This run uses the ASAP7 PDK with modified .lib files. The gates' delay, capacitance and power values were changed, so the results differ from those of the original ASAP7. The other PDK files (.lef, .gds, wire RC) are unchanged.

$ cat config.mk
export PLATFORM = asap7
export DESIGN_NAME = digit_serial_mult_ctrl
export DESIGN_NICKNAME = d
export VERILOG_FILES = /design/src/rtl/digit_serial_mult_ctrl_pkg.sv /design/src/rtl/two_bit_multiplier.sv /design/src/rtl/digit_serial_mult_ctrl.sv
export SDC_FILE = /design/constraint.sdc
export NUM_CORES = 1
export LEC_CHECK = 0
export ABC_AREA = 1
export BC_NLDM_LIB_FILES = /design/modified/asap7sc7p5t_AO_RVT_FF_nldm_211120.lib /design/modified/asap7sc7p5t_INVBUF_RVT_FF_nldm_220122.lib /design/modified/asap7sc7p5t_OA_RVT_FF_nldm_211120.lib /design/modified/asap7sc7p5t_SIMPLE_RVT_FF_nldm_211120.lib /design/modified/asap7sc7p5t_SEQ_RVT_FF_nldm_220123.lib
export BUFFER_PORTS_ARGS = -buffer_cell BUFx2_ASAP7_75t_R
export CORE_UTILIZATION = 60
export CORNER = BC
export CTS_CLUSTER_SIZE = 20
export DETAILED_ROUTE_END_ITERATION = 8
export HOLD_SLACK_MARGIN = 10.0
export PLACE_DENSITY = 0.82
export SLEW_MARGIN = 5
export SYNTH_ARGS = -nofsm -noshare
export SYNTH_HDL_FRONTEND = slang
export SYNTH_HIERARCHICAL = 1
export SYNTH_MINIMUM_KEEP_SIZE = 0
export SYNTH_SLANG_ARGS = --single-unit
$ cat constraint.sdc
# times in ps, capacitances in fF
create_clock -name clk -period 590 [get_ports clk]
set_clock_uncertainty 15 [all_clocks]
set_input_delay 147.5 -clock clk [delete_from_list [all_inputs] [get_ports clk]]
set_output_delay 147.5 -clock clk [all_outputs]
set_load 3 [all_outputs]
$ cat src/rtl/digit_serial_mult_ctrl_pkg.sv
// Shared definitions for the digit-serial multiplier controller: digit width,
// FSM state encoding and the operand digit-count helper.
package digit_serial_mult_ctrl_pkg;

   localparam int DIGIT_W = 2;

   typedef enum logic [1:0] {
      IDLE = 2'd0,
      RUN  = 2'd1,
      DONE = 2'd2
   } state_t;

   function automatic int digit_count(input int width);
      return width / DIGIT_W;
   endfunction

endpackage

$ cat src/rtl/two_bit_multiplier.sv
// Combinational 2x2 unsigned multiplier; the shared arithmetic element that the
// digit-serial controller time-multiplexes over all digit pairs.
module two_bit_multiplier (
   input  logic [1:0] a,
   input  logic [1:0] b,
   output logic [3:0] p
);

   assign p = {2'b00, a} * {2'b00, b};

endmodule

$ cat src/rtl/digit_serial_mult_ctrl.sv
// Digit-serial WIDTH x WIDTH unsigned multiplier: one 2x2 multiply per clock over
// every digit pair, accumulated with shifts, behind valid/ready handshakes.
module digit_serial_mult_ctrl
   import digit_serial_mult_ctrl_pkg::*;
#(
   parameter int WIDTH = 8
) (
   input  logic               clk,
   input  logic               rst,
   input  logic               in_valid,
   output logic               in_ready,
   input  logic [WIDTH-1:0]   a,
   input  logic [WIDTH-1:0]   b,
   output logic               out_valid,
   input  logic               out_ready,
   output logic [2*WIDTH-1:0] product,
   output logic               busy
);

   localparam int D     = digit_count(WIDTH);
   localparam int IDX_W = (D > 1) ? $clog2(D) : 1;
   localparam int PW    = 2 * WIDTH;
   localparam logic [IDX_W-1:0] LAST_IDX = IDX_W'(D - 1);

   state_t               state, state_nxt;
   logic [WIDTH-1:0]     a_q, b_q;
   logic [IDX_W-1:0]     i_q, j_q;
   logic [PW-1:0]        acc_q;
   logic [DIGIT_W-1:0]   a_dig, b_dig;
   logic [2*DIGIT_W-1:0] pp;
   logic [PW-1:0]        pp_shifted;
   logic                 last_pair;
   logic                 accept;

   assign a_dig      = a_q[DIGIT_W*int'(i_q) +: DIGIT_W];
   assign b_dig      = b_q[DIGIT_W*int'(j_q) +: DIGIT_W];
   assign pp_shifted = PW'(pp) << (DIGIT_W * (int'(i_q) + int'(j_q)));
   assign last_pair  = (i_q == LAST_IDX) && (j_q == LAST_IDX);
   assign accept     = in_valid && in_ready;
   assign product    = acc_q;

   two_bit_multiplier u_mult (
      .a (a_dig),
      .b (b_dig),
      .p (pp)
   );

   // NOTE: sequential state uses non-blocking assignments so every register
   // samples pre-edge values, independent of process ordering.
   always_ff @(posedge clk) begin
      if (rst) state <= IDLE;
      else     state <= state_nxt;
   end

   // NOTE: every combinational output gets a default first, so no path leaves
   // a signal unassigned and a latch cannot be inferred.
   always_comb begin
      state_nxt = state;
      unique case (state)
         IDLE:    if (in_valid)  state_nxt = RUN;
         RUN:     if (last_pair) state_nxt = DONE;
         DONE:    if (out_ready) state_nxt = IDLE;
         default: state_nxt = IDLE;
      endcase
   end

   always_comb begin
      in_ready  = 1'b0;
      out_valid = 1'b0;
      busy      = 1'b0;
      unique case (state)
         IDLE: in_ready = 1'b1;
         RUN:  busy     = 1'b1;
         DONE: begin
            out_valid = 1'b1;
            busy      = 1'b1;
         end
         default: ;
      endcase
   end

   // NOTE: the operand copies and indices are cleared on reset as well, so a
   // reset mid-run leaves no stale digits and product reads zero afterwards.
   always_ff @(posedge clk) begin
      if (rst) begin
         a_q   <= '0;
         b_q   <= '0;
         i_q   <= '0;
         j_q   <= '0;
         acc_q <= '0;
      end else if (accept) begin
         a_q   <= a;
         b_q   <= b;
         i_q   <= '0;
         j_q   <= '0;
         acc_q <= '0;
      end else if (state == RUN) begin
         acc_q <= acc_q + pp_shifted;
         // j is the inner index; i advances when j wraps, and both wrap to 0
         // after the final pair so DONE sees a clean index state.
         if (j_q == LAST_IDX) begin
            j_q <= '0;
            i_q <= (i_q == LAST_IDX) ? '0 : i_q + 1'b1;
         end else begin
            j_q <= j_q + 1'b1;
         end
      end
   end

endmodule

$ cat asap7_excerpts/config.mk
# Some lines of asap7/config.mk
# A value set with ?= is a default, which the design's own settings replace.
export DONT_USE_CELLS          = *x1p*_ASAP7* *xp*_ASAP7*
export DONT_USE_CELLS          += SDF* ICG*
export PLACE_DENSITY ?= 0.60
export MIN_ROUTING_LAYER       ?= M2
export MIN_CLK_ROUTING_LAYER   ?= M4
export MAX_ROUTING_LAYER       ?= M7
$ cat asap7_excerpts/tech.lef
# Some lines of asap7/lef/asap7_tech_1x_201209.lef
LAYER M1
  TYPE ROUTING ;
  DIRECTION VERTICAL ;
  PITCH 0.036 ;
  WIDTH 0.018 ;
END M1
LAYER M2
  TYPE ROUTING ;
  DIRECTION HORIZONTAL ;
  WIDTH 0.018 ;
  PITCH 0.045 0.036 ;
END M2
LAYER M3
  TYPE ROUTING ;
  DIRECTION VERTICAL ;
  PITCH 0.036 ;
  WIDTH 0.018 ;
END M3
LAYER M4
  TYPE ROUTING ;
  DIRECTION HORIZONTAL ;
  PITCH 0.048 ;
  WIDTH 0.024 ;
END M4
LAYER M5
  TYPE ROUTING ;
  DIRECTION VERTICAL ;
  PITCH 0.048 ;
  WIDTH 0.024 ;
END M5
LAYER M6
  TYPE ROUTING ;
  DIRECTION HORIZONTAL ;
  PITCH 0.064 ;
  WIDTH 0.032 ;
END M6
LAYER M7
  TYPE ROUTING ;
  DIRECTION VERTICAL ;
  PITCH 0.064 ;
  WIDTH 0.032 ;
  TYPE ROUTING ;
  DIRECTION VERTICAL ;
END M7
# Some lines of asap7/lef/asap7sc7p5t_28_R_1x_220121a.lef
SITE asap7sc7p5t
  CLASS CORE ;
  SIZE 0.054 BY 0.270 ;
END asap7sc7p5t
$ cat asap7_excerpts/setRC.tcl
# Some lines of asap7/setRC.tcl
# Resistance in kohm and capacitance in fF, per um of wire. Final timing uses extracted values instead.
set_layer_rc -layer M2 -resistance 4.62311E-02 -capacitance 1.84542E-01
set_layer_rc -layer M3 -resistance 3.63251E-02 -capacitance 1.53955E-01
set_layer_rc -layer M4 -resistance 2.03083E-02 -capacitance 1.89434E-01
set_layer_rc -layer M5 -resistance 1.93005E-02 -capacitance 1.71593E-01
set_layer_rc -layer M6 -resistance 1.18619E-02 -capacitance 1.76146E-01
set_layer_rc -layer M7 -resistance 1.25311E-02 -capacitance 1.47030E-01
set_wire_rc -signal -resistance 3.23151E-02 -capacitance 1.73323E-01
set_wire_rc -clock -resistance 5.13971E-02 -capacitance 1.44549E-01
$ cat asap7_excerpts/modified/cells.lib
/* Modified .lib (not the original ASAP7 values) */
/* Excerpt of the modified library that the flow read. It holds, for a selection of cell families,
   the type with the most instances after synthesis of run 1. Some cells of the worst setup path
   after layout of run 1 are included. Delay tables are given for some arcs of that path, cut to the
   rows and columns near its slews and loads. Of an arc's conditions, only those that set its delay
   on the path are kept. Further tables are examples, with their first few index points only. Units
   and nominal conditions, the same in each file, are given once. Other cells, attributes and tables
   are omitted. */
/* /design/modified/asap7sc7p5t_AO_RVT_FF_nldm_211120.lib (modified) */
library (asap7sc7p5t_AO_RVT_FF_nldm_211120) {
  delay_model : table_lookup;
  capacitive_load_unit (1,ff);
  leakage_power_unit : "1pW";
  time_unit : "1ps";
  voltage_unit : "1V";
  input_threshold_pct_fall : 50;
  input_threshold_pct_rise : 50;
  nom_voltage : 0.77;
  output_threshold_pct_fall : 50;
  output_threshold_pct_rise : 50;
  slew_lower_threshold_pct_fall : 10;
  slew_lower_threshold_pct_rise : 10;
  slew_upper_threshold_pct_fall : 90;
  slew_upper_threshold_pct_rise : 90;
  lu_table_template (delay_template_7x7_x1) {
    variable_1 : input_net_transition;
    variable_2 : total_output_net_capacitance;
  }
  power_lut_template (power_template_7x7_x1) {
    variable_1 : input_transition_time;
    variable_2 : total_output_net_capacitance;
  }
  cell (AOI21x1_ASAP7_75t_R) {
    area : 0.11664;
    leakage_power () {
      value : 134.924;
    }
    pin (Y) {
      direction : output;
      function : "(!A1 * !B) + (!A2 * !B)";
      timing () {
        related_pin : "A2";
        timing_sense : negative_unate;
        timing_type : combinational;
        cell_fall (delay_template_7x7_x1) {
          index_1 ("10, 20, 40");
          index_2 ("0.36, 0.72, 1.44, 2.88");
          values ( \
            "7.3085, 8.31496, 10.2151, 13.7434", \
            "8.73443, 9.9084, 12.0563, 15.9695", \
            "10.5686, 12.0331, 14.7374, 19.2874" \
          );
        }
      }
      internal_power () {
        related_pin : "B";
        when : "(!A1 * !A2)";
        rise_power (power_template_7x7_x1) {
          index_1 ("5, 10, 20");
          index_2 ("0.36, 0.72");
          values ( \
            "0.42224, 0.428457", \
            "0.415134, 0.418583", \
            "0.420653, 0.421886" \
          );
        }
      }
    }
    pin (A1) {
      direction : input;
      capacitance : 0.967036;
      rise_capacitance : 0.954158;
      fall_capacitance : 0.967036;
    }
    pin (A2) {
      direction : input;
      capacitance : 0.850021;
      rise_capacitance : 0.849295;
      fall_capacitance : 0.850021;
    }
    pin (B) {
      direction : input;
      capacitance : 0.968464;
      rise_capacitance : 0.968464;
      fall_capacitance : 0.966521;
    }
  }
}
/* /design/modified/asap7sc7p5t_INVBUF_RVT_FF_nldm_220122.lib (modified) */
library (asap7sc7p5t_INVBUF_RVT_FF_nldm_211120) {
  lu_table_template (delay_template_7x7_x1) {
    variable_1 : input_net_transition;
    variable_2 : total_output_net_capacitance;
  }
  cell (BUFx2_ASAP7_75t_R) {
    area : 0.0729;
    leakage_power () {
      value : 151.343;
    }
    pin (Y) {
      direction : output;
      function : "A";
      timing () {
        related_pin : "A";
        timing_sense : positive_unate;
        timing_type : combinational;
        cell_rise (delay_template_7x7_x1) {
          index_1 ("5, 10, 20");
          index_2 ("1.44, 2.88, 5.76");
          values ( \
            "20.4045, 24.0818, 30.6026", \
            "22.8563, 26.5242, 33.0489", \
            "27.2012, 30.8463, 37.3545" \
          );
        }
      }
    }
    pin (A) {
      direction : input;
      capacitance : 0.444322;
      rise_capacitance : 0.444322;
      fall_capacitance : 0.444064;
    }
  }
  cell (INVx1_ASAP7_75t_R) {
    area : 0.04374;
    leakage_power () {
      value : 73.0603;
    }
    pin (Y) {
      direction : output;
      function : "!A";
    }
    pin (A) {
      direction : input;
      capacitance : 0.711065;
      rise_capacitance : 0.711025;
      fall_capacitance : 0.711065;
    }
  }
  cell (INVx8_ASAP7_75t_R) {
    area : 0.1458;
    pin (Y) {
      direction : output;
      function : "!A";
      timing () {
        related_pin : "A";
        timing_sense : negative_unate;
        timing_type : combinational;
        cell_fall (delay_template_7x7_x1) {
          index_1 ("40, 80, 160");
          index_2 ("5.76, 11.52, 23.04");
          values ( \
            "9.03044, 12.8023, 18.4913", \
            "11.1533, 16.1081, 23.6184", \
            "13.3797, 19.9413, 30.0223" \
          );
        }
      }
    }
    pin (A) {
      direction : input;
      capacitance : 5.32625;
      rise_capacitance : 5.32625;
      fall_capacitance : 5.32273;
    }
  }
}
/* /design/modified/asap7sc7p5t_OA_RVT_FF_nldm_211120.lib (modified) */
library (asap7sc7p5t_OA_RVT_FF_nldm_211120) {
  lu_table_template (delay_template_7x7_x1) {
    variable_1 : input_net_transition;
    variable_2 : total_output_net_capacitance;
  }
  cell (OAI21x1_ASAP7_75t_R) {
    area : 0.11664;
    leakage_power () {
      value : 124.541;
    }
    pin (Y) {
      direction : output;
      function : "(!A1 * !A2) + (!B)";
      timing () {
        related_pin : "A2";
        timing_sense : negative_unate;
        timing_type : combinational;
        cell_fall (delay_template_7x7_x1) {
          index_1 ("10, 20, 40, 80");
          index_2 ("2.88, 5.76, 11.52");
          values ( \
            "13.1655, 19.7553, 32.8264", \
            "15.2374, 22.0694, 35.1486", \
            "18.4437, 26.0227, 39.8473", \
            "22.751, 31.9963, 47.739" \
          );
        }
      }
    }
    pin (A1) {
      direction : input;
      capacitance : 1.1029;
      rise_capacitance : 1.1029;
      fall_capacitance : 1.09018;
    }
    pin (A2) {
      direction : input;
      capacitance : 0.960239;
      rise_capacitance : 0.959073;
      fall_capacitance : 0.960239;
    }
    pin (B) {
      direction : input;
      capacitance : 1.22721;
      rise_capacitance : 1.22666;
      fall_capacitance : 1.22721;
    }
  }
}
/* /design/modified/asap7sc7p5t_SIMPLE_RVT_FF_nldm_211120.lib (modified) */
library (asap7sc7p5t_SIMPLE_RVT_FF_nldm_250407) {
  lu_table_template (delay_template_7x7) {
    variable_1 : input_net_transition;
    variable_2 : total_output_net_capacitance;
  }
  power_lut_template (power_template_7x7) {
    variable_1 : input_transition_time;
    variable_2 : total_output_net_capacitance;
  }
  cell (AND2x2_ASAP7_75t_R) {
    area : 0.08748;
    cell_leakage_power : 244.924;
    leakage_power () {
      value : 244.924;
    }
    pin (Y) {
      direction : output;
      function : "(A * B)";
      timing () {
        related_pin : "A";
        timing_sense : positive_unate;
        timing_type : combinational;
        cell_rise (delay_template_7x7) {
          index_1 ("5, 10");
          index_2 ("1.44, 2.88, 5.76");
          values ( \
            "19.0577, 22.321, 27.9501", \
            "20.3298, 23.5899, 29.2117" \
          );
        }
      }
    }
    pin (A) {
      direction : input;
      capacitance : 0.412835;
      rise_capacitance : 0.412835;
      fall_capacitance : 0.404592;
    }
    pin (B) {
      direction : input;
      capacitance : 0.421218;
      rise_capacitance : 0.420581;
      fall_capacitance : 0.421218;
    }
  }
  cell (FAx1_ASAP7_75t_R) {
    area : 0.20412;
    cell_leakage_power : 356.304;
    leakage_power () {
      value : 356.304;
    }
    pin (CON) {
      direction : output;
      function : "(!A * !B) + (!A * !CI) + (!B * !CI)";
      timing () {
        related_pin : "B";
        timing_sense : negative_unate;
        timing_type : combinational;
        when : "(!A * CI)";
        cell_rise (delay_template_7x7) {
          index_1 ("10, 20, 40");
          index_2 ("0.72, 1.44, 2.88");
          values ( \
            "21.8618, 27.0778, 37.1759", \
            "25.815, 31.03, 41.2007", \
            "32.8248, 38.9873, 49.5682" \
          );
        }
      }
    }
    pin (SN) {
      direction : output;
      function : "(A * B * !CI) + (A * !B * CI) + (!A * B * CI) + (!A * !B * !CI)";
    }
    pin (A) {
      direction : input;
      capacitance : 1.57333;
      rise_capacitance : 1.57333;
      fall_capacitance : 1.57188;
    }
    pin (B) {
      direction : input;
      capacitance : 1.72632;
      rise_capacitance : 1.72381;
      fall_capacitance : 1.72632;
    }
    pin (CI) {
      direction : input;
      capacitance : 1.27149;
      rise_capacitance : 1.26976;
      fall_capacitance : 1.27149;
    }
  }
  cell (NAND2x1_ASAP7_75t_R) {
    area : 0.08748;
    cell_leakage_power : 113.916;
    leakage_power () {
      value : 113.916;
    }
    pin (Y) {
      direction : output;
      function : "(!A) + (!B)";
      internal_power () {
        related_pin : "B";
        rise_power (power_template_7x7) {
          index_1 ("5, 10, 20");
          index_2 ("0.72, 1.44, 2.88");
          values ( \
            "0.253812, 0.277499, 0.299171", \
            "0.231492, 0.252042, 0.275945", \
            "0.223601, 0.235895, 0.252388" \
          );
        }
      }
    }
    pin (A) {
      direction : input;
      capacitance : 1.0574;
      rise_capacitance : 1.0574;
      fall_capacitance : 1.0244;
    }
    pin (B) {
      direction : input;
      capacitance : 1.05894;
      rise_capacitance : 1.05736;
      fall_capacitance : 1.05894;
    }
  }
  cell (NAND3x1_ASAP7_75t_R) {
    area : 0.16038;
    pin (Y) {
      direction : output;
      function : "(!A) + (!B) + (!C)";
      timing () {
        related_pin : "C";
        timing_sense : negative_unate;
        timing_type : combinational;
        cell_rise (delay_template_7x7) {
          index_1 ("80, 160");
          index_2 ("2.88, 5.76");
          values ( \
            "37.753, 47.8414", \
            "52.2658, 65.57" \
          );
        }
      }
    }
    pin (A) {
      direction : input;
      capacitance : 1.39227;
      rise_capacitance : 1.38794;
      fall_capacitance : 1.39227;
    }
    pin (B) {
      direction : input;
      capacitance : 1.35432;
      rise_capacitance : 1.35432;
      fall_capacitance : 1.31034;
    }
    pin (C) {
      direction : input;
      capacitance : 1.30674;
      rise_capacitance : 1.30674;
      fall_capacitance : 1.25804;
    }
  }
  cell (NOR2x1_ASAP7_75t_R) {
    area : 0.08748;
    cell_leakage_power : 60.5522;
    leakage_power () {
      value : 60.5522;
    }
    pin (Y) {
      direction : output;
      function : "(!A * !B)";
      timing () {
        related_pin : "A";
        timing_sense : negative_unate;
        timing_type : combinational;
        cell_fall (delay_template_7x7) {
          index_1 ("40, 80");
          index_2 ("0.72, 1.44");
          values ( \
            "16.6339, 20.2412", \
            "21.6743, 26.3086" \
          );
        }
      }
    }
    pin (A) {
      direction : input;
      capacitance : 1.05676;
      rise_capacitance : 1.02117;
      fall_capacitance : 1.05676;
    }
    pin (B) {
      direction : input;
      capacitance : 1.07106;
      rise_capacitance : 1.07106;
      fall_capacitance : 1.06916;
    }
  }
  cell (OR2x2_ASAP7_75t_R) {
    area : 0.08748;
    cell_leakage_power : 279.813;
    leakage_power () {
      value : 279.813;
    }
    pin (Y) {
      direction : output;
      function : "(A) + (B)";
      timing () {
        related_pin : "A";
        timing_sense : positive_unate;
        timing_type : combinational;
        cell_rise (delay_template_7x7) {
          index_1 ("5, 10");
          index_2 ("1.44, 2.88, 5.76");
          values ( \
            "14.9979, 17.4709, 21.8307", \
            "16.6366, 19.1033, 23.4711" \
          );
        }
      }
    }
    pin (A) {
      direction : input;
      capacitance : 0.522448;
      rise_capacitance : 0.510975;
      fall_capacitance : 0.522448;
    }
    pin (B) {
      direction : input;
      capacitance : 0.520558;
      rise_capacitance : 0.520558;
      fall_capacitance : 0.520039;
    }
  }
  cell (XOR2x2_ASAP7_75t_R) {
    area : 0.16038;
    cell_leakage_power : 416.381;
    leakage_power () {
      value : 416.381;
    }
    pin (Y) {
      direction : output;
      function : "(A * !B) + (!A * B)";
      timing () {
        related_pin : "A";
        timing_sense : non_unate;
        timing_type : combinational;
        cell_rise (delay_template_7x7) {
          index_1 ("5, 10, 20");
          index_2 ("1.44, 2.88, 5.76");
          values ( \
            "28.6345, 31.8392, 37.2945", \
            "30.4534, 33.6632, 39.1175", \
            "33.6167, 36.8292, 42.2869" \
          );
        }
      }
    }
    pin (A) {
      direction : input;
      capacitance : 0.936076;
      rise_capacitance : 0.863596;
      fall_capacitance : 0.936076;
    }
    pin (B) {
      direction : input;
      capacitance : 1.01684;
      rise_capacitance : 1.01684;
      fall_capacitance : 1.01069;
    }
  }
}
/* /design/modified/asap7sc7p5t_SEQ_RVT_FF_nldm_220123.lib (modified) */
library (asap7sc7p5t_SEQ_RVT_FF_nldm_220123) {
  lu_table_template (delay_template_7x7) {
    variable_1 : input_net_transition;
    variable_2 : total_output_net_capacitance;
  }
  power_lut_template (passive_power_template_7x1) {
    variable_1 : input_transition_time;
  }
  cell (DFFHQNx1_ASAP7_75t_R) {
    area : 0.2916;
    leakage_power () {
      value : 336.057;
    }
    pin (QN) {
      direction : output;
      function : "IQN";
      timing () {
        related_pin : "CLK";
        timing_sense : non_unate;
        timing_type : rising_edge;
        cell_rise (delay_template_7x7) {
          index_1 ("10, 20, 40");
          index_2 ("5.76, 11.52, 23.04, 46.08");
          values ( \
            "90.4558, 117.607, 169.278, 271.767", \
            "94.841, 121.968, 173.655, 276.16", \
            "101.146, 128.273, 179.967, 282.455" \
          );
        }
      }
    }
    pin (CLK) {
      direction : input;
      capacitance : 0.381067;
      rise_capacitance : 0.377738;
      fall_capacitance : 0.381067;
      internal_power () {
        when : "(!D * !QN)";
        fall_power (passive_power_template_7x1) {
          index_1 ("5, 10, 20");
          values ( \
            "0.890524, 0.883336, 0.876938" \
          );
        }
      }
    }
    pin (D) {
      direction : input;
      capacitance : 0.453585;
      rise_capacitance : 0.453585;
      fall_capacitance : 0.452057;
    }
    ff (IQN,IQNN) {
      clocked_on : "CLK";
      next_state : "!D";
    }
  }
}
(results with the modified .lib)
Use of the excerpt's cells after synthesis of run 1
- cells by type (library cell ; count ; area (um2)):
    INVx1 ; 69 ; 3.018
    AOI21x1 ; 56 ; 6.532
    NAND2x1 ; 48 ; 4.199
    DFFHQNx1 ; 38 ; 11.081
    OAI21x1 ; 30 ; 3.499
    NOR2x1 ; 29 ; 2.537
    NAND3x1 ; 13 ; 2.085
    BUFx2 ; 9 ; 0.656
    XOR2x2 ; 5 ; 0.802
    OR2x2 ; 4 ; 0.350
    AND2x2 ; 3 ; 0.262
    FAx1 ; 2 ; 0.408
    INVx8 ; 1 ; 0.146
    other types (20) ; 119 ; 14.770
    all cells ; 426 ; 50.345

Worst setup path after layout of run 1, arc by arc
With extracted wires. A load is pins plus wire; the timer also models wire resistance, so a delay can differ from the table's value at that load.
- kind: register to register
- clock arrival at the launching flip-flop: 60.7 ps
- arc by arc (library cell ; timing arc ; edges ; input wire delay (ps) ; input slew (ps) ; output load (fF) ; cell delay (ps) ; output arrival (ps)):
    DFFHQNx1 ; CLK -> QN ; rise -> rise ; 0.0 ; 38.5 ; 13.78 ; 137.5 ; 198.2
    INVx8 ; A -> Y ; rise -> fall ; 0.9 ; 154.1 ; 8.73 ; 15.8 ; 215.0
    NAND2x2 ; A -> Y ; fall -> rise ; 2.0 ; 29.6 ; 7.37 ; 23.1 ; 240.1
    FAx1 ; CI -> CON ; rise -> fall ; 0.5 ; 30.2 ; 1.49 ; 28.5 ; 269.1
    FAx1 ; CON -> SN ; fall -> rise ; 0.0 ; 48.1 ; 1.37 ; 29.3 ; 298.4
    INVx1 ; A -> Y ; rise -> fall ; 0.1 ; 58.6 ; 15.62 ; 53.8 ; 352.3
    NAND3x1 ; C -> Y ; fall -> rise ; 2.9 ; 87.8 ; 3.00 ; 39.5 ; 394.6
    NOR2x2 ; B -> Y ; rise -> fall ; 0.3 ; 42.2 ; 3.56 ; 19.4 ; 414.3
    FAx1 ; B -> CON ; fall -> rise ; 0.2 ; 27.3 ; 2.24 ; 39.7 ; 454.1
    NOR2x1 ; A -> Y ; rise -> fall ; 0.1 ; 56.2 ; 1.08 ; 20.6 ; 474.9
    AOI21x1 ; A2 -> Y ; fall -> rise ; 0.1 ; 22.5 ; 4.15 ; 24.5 ; 499.4
    OAI21x1 ; A2 -> Y ; rise -> fall ; 0.4 ; 37.1 ; 3.85 ; 20.3 ; 520.2
    AOI21x1 ; A2 -> Y ; fall -> rise ; 0.4 ; 29.2 ; 1.47 ; 17.1 ; 537.7
    AOI21x1 ; A2 -> Y ; rise -> fall ; 0.1 ; 20.5 ; 1.06 ; 11.0 ; 548.8
    AOI21x1 ; A1 -> Y ; fall -> rise ; 0.1 ; 26.0 ; 0.54 ; 11.4 ; 560.2
- arrival time: 560.3 ps
- data required time: 622.4 ps
- path slack: 62.1 ps

(results with the modified .lib)
==> results summary, run 1 <==
The flow ran to the end, and the final reports show no timing, DRC or antenna violations. Along the worst path, the maximum fanout reaches 12. The analysis attributes to cell leakage a power of about 63 nW.

The total count of max-transition violations in the final report is 0. The reg-to-reg setup timing slack is 62 ps. The area growth from synthesis to final layout came out at 7.70%. The number of top-level pins is 39.

The element type at the critical path end is a flop. The clock reaches the later pin of the worst-skew pair after roughly 64 ps. For this configuration, the core starts out at a cell density of 61.9%. The final clock period utilization by the worst path came out at 89.5%. STA classifies the critical path startpoint as a flop. TritonCTS built the clock tree. The final-report setup violation count came out at 0. The net count of the mapped netlist is 448. The core outline area came out at 81.3 sq um. The number of cells produced by synthesis came out at 426. The clock tree synthesis step divided the H-tree into 2 levels. The cts-stage hold buffer count came out at 0. The max-capacitance violation count is 0. The net switching component of the power is 0.0847 mW.

The clock group share of total power came out at 23.5%. The count of buffering cells on the critical path with inverters included is 2. Of the total power, registers draw 48.4%. The number of search-and-repair iterations in the first detailed-routing pass is 4.

Measured against its own limit, the worst slew margin works out to 51.8%. The height of the chip came out at about 11 microns. By instance count, the cell type seen most on the critical path is AOI21x1_ASAP7_75t_R.

The cell family with the largest share of critical-path delay is flip-flops. The data arrival time at the worst-slack endpoint came out at ~560 ps. The switching fraction of total power is 29.3%.

The floorplan has 33 rows. Gates resized during post-CTS repair numbered 0. The share of post-route cells with drive strength above 1 is between 30% and 40%.

The congestion estimate from routability-driven global placement came to about 0.61. The worst stage delay on the critical path came out at 137 ps. The smallest clock period supported by the final layout is computed as around 530 ps. Measured along the x axis, the die boundary spans 11.2 microns. The routed length per instance came out at about 1.8 microns. Clock tree synthesis selected as its root buffer the cell BUFx2_ASAP7_75t_R. The mean cell area of the mapped netlist is between 0.1 and 0.15 sq um.

Hold is met by 63.6 ps. The post-synthesis cell area came out at 50.3 sq um. The number of clock buffers inserted by TritonCTS is 5. The setup total negative slack came out at 0 ps. The path depth of the worst reg2reg path came out at 13. Traced cell by cell, the critical path runs through INVx8, NAND2x2, FAx1, INVx1, NAND3x1, NOR2x2, FAx1, NOR2x1, AOI21x1, OAI21x1, AOI21x1, AOI21x1, AOI21x1. Counting every sink on the clock net gives 38. For hold timing, the worst endpoint is product[13]. The number of filler cells placed in the layout came out at 446. The largest net degree at the start of global routing is 29. Summed over all layers, the global routing overflow is 0. The critical path runs through a total of 13 cells. The final net count is 480. The iteration-0 DRC count of the detailed router came out at 83. The wire length of the first global-routing pass came out at 1590 microns. The clock transition at the register clock pins on the worst setup and hold paths after CTS is 43 ps. The maximum root-to-sink buffer count came out at 2.

The timing-limited maximum frequency came out at 1.89 GHz. The total setup buffers inserted after CTS came out at 0. The antenna cell count came out at 0. The global router's overall resource usage is approximately 10%. The overall die area is approximately 120 sq um. The number of instances on the worst hold path came out at 2.

For the pin with the worst max-slew slack, the measured transition is 154 ps. The setup path with the least slack is of type reg -> reg. The number of buffers inserted by port buffering came out at 38. The via density per instance came out at 6.86. The synthesized flop and latch total is 38. The wire length reported by the detailed router came out at roughly 950 microns. The startpoint identified for the worst register-to-register timing path is j_q[0]. The cell-internal power came out at slightly above 0.2 mW. The fraction of the yosys area taken by sequential cells came out at 22.0%. On the critical path, the stage with the largest delay is an instance of DFFHQNx1_ASAP7_75t_R.

The critical path required time came out at 622 ps. IR analysis of the VDD net gives a maximum drop of 1.65 mV. The total power draw is roughly 0.29 mW.

The tightest min-delay check is of the reg -> reg type. The cell area power density is 5330 mW/mm^2. The number of nets still failing antenna checks after routing is 0. In this run the most critical hold path is launched from product[13].

The warning count from the yosys run is 33. The capture instance of the worst register-to-register path is product[10]. The portion of total power attributed to combinational logic came out at 28.0%. The number of DRC violations after detailed routing is 0. Setup repair after global routing left no endpoint under its margin.

The final hold violation count came to 0. The number of global-route vias before repair is 3,433. The routed via count came out at 3,604.

The number of distinct library cell variants in the gate-level netlist after synthesis is 33. The half-perimeter wire length of the detailed placement result is 771 microns.
## how the worst max path moves through the flow
stage / slack (ps) / startpoint / endpoint
after floorplan: 109 / j_q[0] / product[4]
after CTS: 64 / j_q[0] / product[10]
final: 62 / j_q[0] / product[10]
after detailed placement: 72 / j_q[0] / product[10]
after global routing: 37 / j_q[0] / product[10]
after global placement: 83 / j_q[0] / product[10]
## metrics by stage
stage                     utilization [%]  cell area [sq um]  instances  setup slack, ps
after floorplan                         -               50.3        426              109
after global placement               65.4               53.2        517             83.1
after detailed placement             65.4               53.2        517             71.7
after CTS                            66.7               54.2        525             64.3
after global routing                 66.7               54.2        525             36.5
final                                66.7               54.2        525             62.1
## cells in the final DEF (no fill, tap or decap), types with 4 or more instances in the layout
| cell type | synthesis | final |
|---|---|---|
| NOR2x2_ASAP7_75t_R | 6 | 6 |
| OR2x2_ASAP7_75t_R | 4 | 4 |
| NAND2x2_ASAP7_75t_R | 24 | 24 |
| NOR2x1_ASAP7_75t_R | 29 | 29 |
| OAI21x1_ASAP7_75t_R | 30 | 30 |
| AOI21x1_ASAP7_75t_R | 56 | 56 |
| NAND2x1_ASAP7_75t_R | 48 | 48 |
| XOR2x2_ASAP7_75t_R | 5 | 5 |
| INVx2_ASAP7_75t_R | 4 | 5 |
| OA21x2_ASAP7_75t_R | 30 | 30 |
| OA211x2_ASAP7_75t_R | 15 | 15 |
| DFFHQNx1_ASAP7_75t_R | 38 | 38 |
| AO21x1_ASAP7_75t_R | 16 | 16 |
| BUFx2_ASAP7_75t_R | 9 | 43 |
| NAND3x1_ASAP7_75t_R | 13 | 13 |
| INVx1_ASAP7_75t_R | 69 | 69 |
## Yosys cell counts
master	count	area [sq um]
BUFx6f_ASAP7_75t_R	3	0.437
DFFHQNx1_ASAP7_75t_R	38	11.1
INVx8_ASAP7_75t_R	1	0.146
AO21x1_ASAP7_75t_R	16	1.40
OR4x1_ASAP7_75t_R	1	0.102
INVx3_ASAP7_75t_R	1	0.0729
XNOR2x1_ASAP7_75t_R	3	0.525
NOR2x1_ASAP7_75t_R	29	2.54
OR3x1_ASAP7_75t_R	1	0.0875
NAND3x1_ASAP7_75t_R	13	2.08
AND2x2_ASAP7_75t_R	3	0.262
OR2x2_ASAP7_75t_R	4	0.350
OAI21x1_ASAP7_75t_R	30	3.50
NAND2x2_ASAP7_75t_R	24	3.50
AOI21x1_ASAP7_75t_R	56	6.53
AO221x1_ASAP7_75t_R	2	0.292
NAND2x1_ASAP7_75t_R	48	4.20
XOR2x1_ASAP7_75t_R	1	0.175
OA21x2_ASAP7_75t_R	30	3.06
BUFx2_ASAP7_75t_R	9	0.656
INVx2_ASAP7_75t_R	4	0.233
BUFx12f_ASAP7_75t_R	4	1.05
NOR2x2_ASAP7_75t_R	6	0.875
XOR2x2_ASAP7_75t_R	5	0.802
XNOR2x2_ASAP7_75t_R	1	0.160
INVx1_ASAP7_75t_R	69	3.02
AOI211x1_ASAP7_75t_R	1	0.175
AOI221x1_ASAP7_75t_R	1	0.204
OA211x2_ASAP7_75t_R	15	1.75
AND3x1_ASAP7_75t_R	3	0.262
NAND3x2_ASAP7_75t_R	1	0.292
FAx1_ASAP7_75t_R	2	0.408
INVx6_ASAP7_75t_R	1	0.117
## final cells by class
cell class / instances / area (sq um) / area share (%)
flip-flops and latches: 38 / 11.1 / 20.4
clock inverters: 1 / 0.0583 / 0.108
inverters: 76 / 3.59 / 6.61
well taps: 66 / 1.92 / 3.55
clock buffers: 7 / 1.01 / 1.86
repair buffers: 41 / 3.03 / 5.59
multi-input cells: 296 / 33.5 / 61.8
## tightest hold or removal path, cell delays in order (launching register included)
cell and delay [ps]:
DFFHQNx1_ASAP7_75t_R 79, AO21x1_ASAP7_75t_R 19, AOI21x1_ASAP7_75t_R 6
## state kept, by name, indices dropped and copies added (netlist names)
signal   cells
product     16
state        2
a_q          8
b_q          8
j_q          2
i_q          2
## power by group through the flow
stage | logic (mW) | registers, mW | clock network, mW
6_report | 0.0810 | 0.140 | 0.0680
5_1_grt | 0.0851 | 0.141 | 0.0708
4_1_cts | 0.0811 | 0.140 | 0.0679
3_5_place_dp | 0.0809 | 0.144 | 0
3_3_place_gp | 0.0798 | 0.144 | 0
2_1_floorplan | 0.0721 | 0.142 | 0
## routing by layer
metal / wire [microns] / global-route usage [%] / vias to the layer above
M1: - / - / 1432
M2: 372 / 23.5 / 1937
M3: 461 / 19.4 / 199
M4: 93 / 2.60 / 36
M5: 25 / 2.39 / 0
M6: 0 / 0 / 0
M7: 0 / 0 / -
## cells by family (layout without fill, tap and decap cells)
family / after synthesis / after routing / share of synthesized area, %
AOI/OAI and AO/OA: 151 / 151 / 33.6
xor gates and xnor gates: 10 / 10 / 3.30
buffers and inverters: 92 / 125 / 11.4
DFF: 38 / 38 / 22.0
adders and majority gates: 2 / 2 / 0.811
and+or+nand+nor: 133 / 133 / 28.9
(Power assumes the default switching activity.)
==> run 2: changes to the inputs <==
==> constraint.sdc (replaced) <==
# times in ps, capacitances in fF
create_clock -name clk -period 590 [get_ports clk]
set_clock_uncertainty 15 [all_clocks]
set_input_delay 88.5 -clock clk [delete_from_list [all_inputs] [get_ports clk]]
set_output_delay 88.5 -clock clk [all_outputs]
set_load 3 [all_outputs]
(results with the modified .lib)
==> run 2 against run 1 <==
Global-route usage shrank 0.22 points. Sequential share of layout area grew 0.23 points. Highest routed layer unchanged. Largest power group unchanged. Sequential cell count is the same. Critical endpoint unchanged. Utilization shrank 0.74 points. Critical path type unchanged.
==> results summary, run 2 (same netlist as run 1, synthesis figures left out) <==
The run finished with clean final reports. The min-delay analysis places its worst path in the category in -> reg. The number of clock sinks is 38. Setup repair after global routing left no endpoint under its margin. The startpoint of the worst-slack reg-to-reg timing path is j_q[0]. The total count of max-transition violations in the final report came to 0. The via density per instance is about 6.9.

The portion of total power attributed to sequential cells came out at 53.1%. Clock tree synthesis inserted a total of 5 buffers. The half-perimeter wire length of the detailed placement result came out at around 760 microns.

The number of global-route vias before repair is 3,408. The number of top-level pins came out at 39. The total power draw came out at 0.264 mW. Routability-driven placement finished with a final weighted congestion of 0.610.

The standby leakage power is approximately 62 nW. The worst max-slew margin expressed relative to the limit is 49.6%. The share of post-route cells with drive strength above 1 is 31.4%. The cell area power density came out at 4920 mW/mm^2.

The worst-case IR drop observed on VDD is between 1 and 1.5 mV. The startpoint identified for the worst hold timing path is b[7]. The reg-to-reg setup timing slack came out at 65 ps. The largest net degree at the start of global routing is 29. The category of the worst setup path launch point is a flop. The critical path required time came out at around 620 ps.

In this run the standard cell core region covers 81.3 sq um. Along the worst path, the maximum fanout reaches 12. The global router's overall resource usage came out at 9.65%.

The path depth of the worst reg2reg path is 13. The setup total negative slack is 0 ps. 0 antenna diodes ended up in the layout. The source-to-sink clock delay at the later pin of the worst-skew pair came out at 61 ps. The remaining global-route overflow is 0. The final non-filler cell area came out at around 54 sq um. TritonCTS built the clock tree.

Counting along the longest clock path gives a buffer depth of 2. The worst register-to-register path ends at product[10]. The die width is about 11 microns. The detailed router put a total of 369 microns of wire on M2. The timing-limited maximum frequency came out at 1.90 GHz. The post-route minimum period came out at 525 ps.

The clock transition at the register clock pins on the worst setup and hold paths after CTS is 38 ps. STA classifies the critical path endpoint as a flop. The total of cells resized after clock tree synthesis is 0. The number of core rows came out at 33. The M3 wire length came out at 448 microns. Once detail routing completed, the nets flagged for antenna violations numbered 0. The number of DRC violations after detailed routing is 0. The number of search-and-repair iterations in the first detailed-routing pass is 4. The routed wire length on M4 is around 86 microns. The register with the most flip-flops in the layout has 16 of them. The data arrival time at the worst-slack endpoint came out at 557 ps.

The switching fraction of total power is 31.6%. The cell-internal power is 0.180 mW. The routed length per instance came out at 1.77 microns.

The final-report setup violation count came out at 0. The number of filler cells placed in the layout came out at 440. The post-place instance area came out at approximately 53 sq um. The overall die area came out at about 120 sq um. The net switching component of the power is 0.0834 mW.

After the first detailed-routing iteration, the DRC count stood at 44. The wire length of the first global-routing pass came out at between 1500 and 2000 microns. The final clock period utilization by the worst path is 89.0%. The capture endpoint of the worst hold path is b_q[7].

The clock root buffer is BUFx2_ASAP7_75t_R. The die is around 11 microns tall. The number of instances on the worst hold path came out at 2. The transition time of the tightest slew-check pin is 161 ps. The number of buffers inserted by port buffering came out at 38.

The max-capacitance violation count came out at 0. The area growth from synthesis to layout is 6.52%. Once the floorplan was initialized, standard cells occupied 61.9% of the core. Hold repair after CTS inserted 0 buffers. The routed via count is 3,597. The H-tree was split into 2 levels. The final hold violation count came out at 0. The library cells used most frequently in the layout, excluding fill and tap cells, are 69 x INVx1_ASAP7_75t_R, 56 x AOI21x1_ASAP7_75t_R, 48 x NAND2x1_ASAP7_75t_R, 43 x BUFx2_ASAP7_75t_R, 38 x DFFHQNx1_ASAP7_75t_R. By startpoint and endpoint, the worst setup path is classified as reg -> reg. Combinational logic is responsible for 30.8% of the overall power. The total setup buffers inserted after CTS is 0. The clock group share of total power is 16.1%. The final layout contains approximately 480 nets.

Leaving out fill and tap cells, the most frequent cell in the layout is INVx1_ASAP7_75t_R. The wire length reported by the detailed router is 929 microns.
## run 2: per-layer routing
metal  global-route usage, %  part of all wire (%)
M6                         0                     0
M7                         0                     0
M3                      19.0                    48
M5                      2.29                   2.6
M2                      23.3                    40
M4                      2.18                   9.3
## run 2: worst max path at each step
stage	start	endpoint	slack [ps]	depth (start not counted)
2_1_floorplan	j_q[0]	product[4]	109	14
3_3_place_gp	j_q[0]	product[10]	83	13
3_5_place_dp	j_q[0]	product[10]	72	13
4_1_cts	j_q[0]	product[10]	66	13
5_1_grt	j_q[0]	product[10]	38	13
6_report	j_q[0]	product[10]	65	13
## run 2: power groups by stage
| stage | clock, mW | combinational (mW) | sequential (mW) |
|---|---|---|---|
| finish | 0.0425 | 0.0812 | 0.140 |
| global route | 0.0453 | 0.0853 | 0.141 |
| CTS | 0.0423 | 0.0813 | 0.140 |
| detailed placement | 0 | 0.0810 | 0.144 |
| global placement | 0 | 0.0802 | 0.144 |
| floorplan | 0 | 0.0721 | 0.142 |
## run 2: critical path: stages (launching register included)
cell	delay (ps)
DFFHQNx1_ASAP7_75t_R	137
INVx8_ASAP7_75t_R	16
NAND2x2_ASAP7_75t_R	23
FAx1_ASAP7_75t_R	58
INVx1_ASAP7_75t_R	55
NAND3x1_ASAP7_75t_R	39
NOR2x2_ASAP7_75t_R	19
FAx1_ASAP7_75t_R	39
NOR2x1_ASAP7_75t_R	20
AOI21x1_ASAP7_75t_R	24
OAI21x1_ASAP7_75t_R	20
AOI21x1_ASAP7_75t_R	17
AOI21x1_ASAP7_75t_R	11
AOI21x1_ASAP7_75t_R	13
## run 2: final cells by class
class / count / area (sq um) / area share [%]
clock inverters: 3 / 0.190 / 0.353
well taps: 66 / 1.92 / 3.59
flip-flops and latches: 38 / 11.1 / 20.7
repair buffers: 40 / 2.95 / 5.49
multi-input cells: 296 / 33.5 / 62.5
inverters: 76 / 3.59 / 6.69
clock buffers: 5 / 0.365 / 0.680
## run 2: stage by stage
stage          utilization (%)  hold slack (ps)  setup WS, ps  cells
2_1_floorplan                -             56.7           109    426
3_3_place_gp              65.3             60.0          83.3    516
3_5_place_dp              65.3             58.9          72.4    516
4_1_cts                   65.9             20.3          66.4    524
5_1_grt                   65.9             16.0          38.3    524
6_report                  65.9             20.7          65.0    524
==> run 3: changes to the inputs <==
Settings changed: PLACE_DENSITY 0.82 to 0.85.
Clock period 590 ps to 570 ps, I/O delays scaled along.
(results with the modified .lib)
==> run 3 against run 2 <==
Cell area increased by 0.35%. First-iteration DRC count increased by 34%. Clock-buffer cell count increased by 1. Critical endpoint unchanged.
==> results summary, run 3 (same netlist as run 1, synthesis figures left out) <==
Buffers placed on the I/O ports in this run total 38. The number of global-route vias before repair is 3,300. The number of clock buffers added by TritonCTS is 5.

Headroom to the max-slew limit came out at 48.5%. The cts-stage hold buffer count is 0. The switching fraction of total power is 30.6%.

The maximum root-to-sink buffer count is 2. The H-tree depth reported by CTS is 2. The post-route minimum period is 516 ps. The worst IR drop on VDD came out at 1.30 mV. The total count of max-transition violations in the final report came out at 0. Summed over all layers, the global routing overflow is 0. The iteration-0 DRC count of the detailed router came out at 59. The number of filler cells placed in the layout is 443.

The first global-routing pass estimated 1520 microns of wire. The largest net degree at the start of global routing came out at 29. The total power draw came out at 0.277 mW. The clock transition at the register clock pins on the worst setup and hold paths after CTS came out at 38 ps.

Cell internal power was estimated by the tool at 0.192 mW. The share of total power dissipated in sequential elements is 52.2%. The initialized floorplan defines 33 standard-cell rows. The final net count came out at 480. For this run, design rule violations remaining after detail routing come to 0.

The category of the worst setup path launch point is a flop. The worst setup path is of the reg -> reg kind. The maximum fanout along the worst path came out at 12. The final hold violation count is 0. The height of the chip came out at ~11 microns. The antenna cell count came out at 0. The initial cell density of the core came out at 61.9%. The via density per instance is just under 7. The portion of total power attributed to combinational logic is 30.6%. The clock drives 38 sinks. The routed via count is 3,629. The detailed router put a total of 366 microns of wire on M2.

The number of top-level pins came out at 39. The critical path required time came out at 600 ps. Once detailed placement completed, the half-perimeter wirelength came to 749 microns. Setup repair after global routing left no endpoint under its margin. At the pin with the least slew margin, the transition time is 165 ps.

The M3 wire length is 435 microns. The final clock period utilization by the worst path is 90.5%. The library cells used most frequently in the layout, excluding fill and tap cells, are 69 x INVx1_ASAP7_75t_R, 56 x AOI21x1_ASAP7_75t_R, 48 x NAND2x1_ASAP7_75t_R, 43 x BUFx2_ASAP7_75t_R, 38 x DFFHQNx1_ASAP7_75t_R. The library cell used most frequently in the layout, excluding fill and tap cells, is INVx1_ASAP7_75t_R. The wire length reported by the detailed router is between 900 and 1000 microns. The clock group share of total power is around 17%. The source-to-sink clock delay at the later pin of the worst-skew pair is between 60 and 70 ps. Cells with a size suffix above 1 make up approximately a third of the layout. TritonCTS built the clock tree.

The net switching component of the power came out at 0.0846 mW. The routed wire length on M4 came out at 87 microns. The routed length per instance came out at 1.76 microns. The data arrival time at the worst-slack endpoint is 546 ps. The global router's overall resource usage came out at 9.49%. In this run the worst hold path is classified as in -> reg. The floorplan step defined a core boundary enclosing 81.3 sq um.

The flip-flop count of the largest register, all copies and words added came out at 16. STA classifies the critical path endpoint as a flop. Dividing total power by cell area gives a power density of 5140 mW/mm^2. The die covers 125 sq um.

The number of nets still failing antenna checks after routing is 0. The setup total negative slack came out at 0 ps. In this run the clock root is driven by a BUFx2_ASAP7_75t_R.

At the end of routability-driven placement, the weighted congestion stood at 0.607. The die is 11.2 microns wide. The area growth from synthesis to final layout is 6.89%. The core occupancy in the finished layout is between 60% and 70%.

The number of setup buffers added after CTS is 0. The total of cells resized after clock tree synthesis is 0. The first detailed-routing pass took 4 iterations. The run finished with clean final reports. The timing-limited maximum frequency came out at 1.94 GHz.

The standby leakage power is 61.9 nW. The max-capacitance violation count is 0. The final-report setup violation count is 0.
[run 3: changes by cell type in the layout (fill, tap and decap cells not counted)]
cell | before | now
BUFx3_ASAP7_75t_R | 2 | 3
INVx3_ASAP7_75t_R | 2 | 1
BUFx8_ASAP7_75t_R | 0 | 1
[run 3: power by group through the flow]
| stage | sequential [mW] | clock (mW) | combinational (mW) |
|---|---|---|---|
| 2_1_floorplan | 0.147 | 0 | 0.0746 |
| 3_3_place_gp | 0.149 | 0 | 0.0832 |
| 3_5_place_dp | 0.149 | 0 | 0.0842 |
| 4_1_cts | 0.144 | 0.0478 | 0.0844 |
| 5_1_grt | 0.145 | 0.0509 | 0.0884 |
| 6_report | 0.144 | 0.0478 | 0.0846 |
[run 3: path summary, 6_finish.rpt]
path | cells past startpoint | end | slack [ps] | startpoint
worst min-delay path | 2 | b_q[6] | 18 | b[6]
worst min register to register | 2 | product[13] | 63 | product[13]
worst max register to register | 13 | product[10] | 54 | i_q[0]
worst max-delay path | 13 | product[10] | 54 | i_q[0]
[run 3: per-stage QoR]
step	area (sq um)	cells	setup WS [ps]	hold slack (ps)
after floorplan	50.3	426	88.8	56.7
after global placement	53.2	517	72.9	59.8
after detailed placement	53.2	517	62.2	59.9
after CTS	53.8	525	55.5	17.7
after global routing	53.8	525	32.6	13.1
final	53.8	525	54.2	17.6
[run 3: per-layer routing]
layer  vias to the layer above  share of wire, %  global-route usage [%]
M1                        1433                 -                       -
M4                          39               9.4                    2.34
M3                         187                47                    17.5
M7                           -                 0                       0
M6                           0                 0                       0
M2                        1970                40                    23.4
M5                           0               3.8                    3.07
[run 3: final cells by class]
class | instances | area, sq um | area share, %
repair buffers | 41 | 3.03 | 5.64
multi-input cells | 296 | 33.5 | 62.3
clock buffers | 6 | 0.539 | 1.00
inverters | 76 | 3.59 | 6.66
flip-flops and latches | 38 | 11.1 | 20.6
clock inverters | 2 | 0.117 | 0.217
well taps | 66 | 1.92 | 3.58
[run 3: worst max-delay path, cell delays in order, from the launching register on]
cell                  delay, ps
DFFHQNx1_ASAP7_75t_R        126
INVx6_ASAP7_75t_R            18
NAND2x2_ASAP7_75t_R          21
FAx1_ASAP7_75t_R             57
INVx1_ASAP7_75t_R            54
NAND3x1_ASAP7_75t_R          39
NOR2x2_ASAP7_75t_R           19
FAx1_ASAP7_75t_R             39
NOR2x1_ASAP7_75t_R           22
AOI21x1_ASAP7_75t_R          24
OAI21x1_ASAP7_75t_R          20
AOI21x1_ASAP7_75t_R          17
AOI21x1_ASAP7_75t_R          11
AOI21x1_ASAP7_75t_R          13
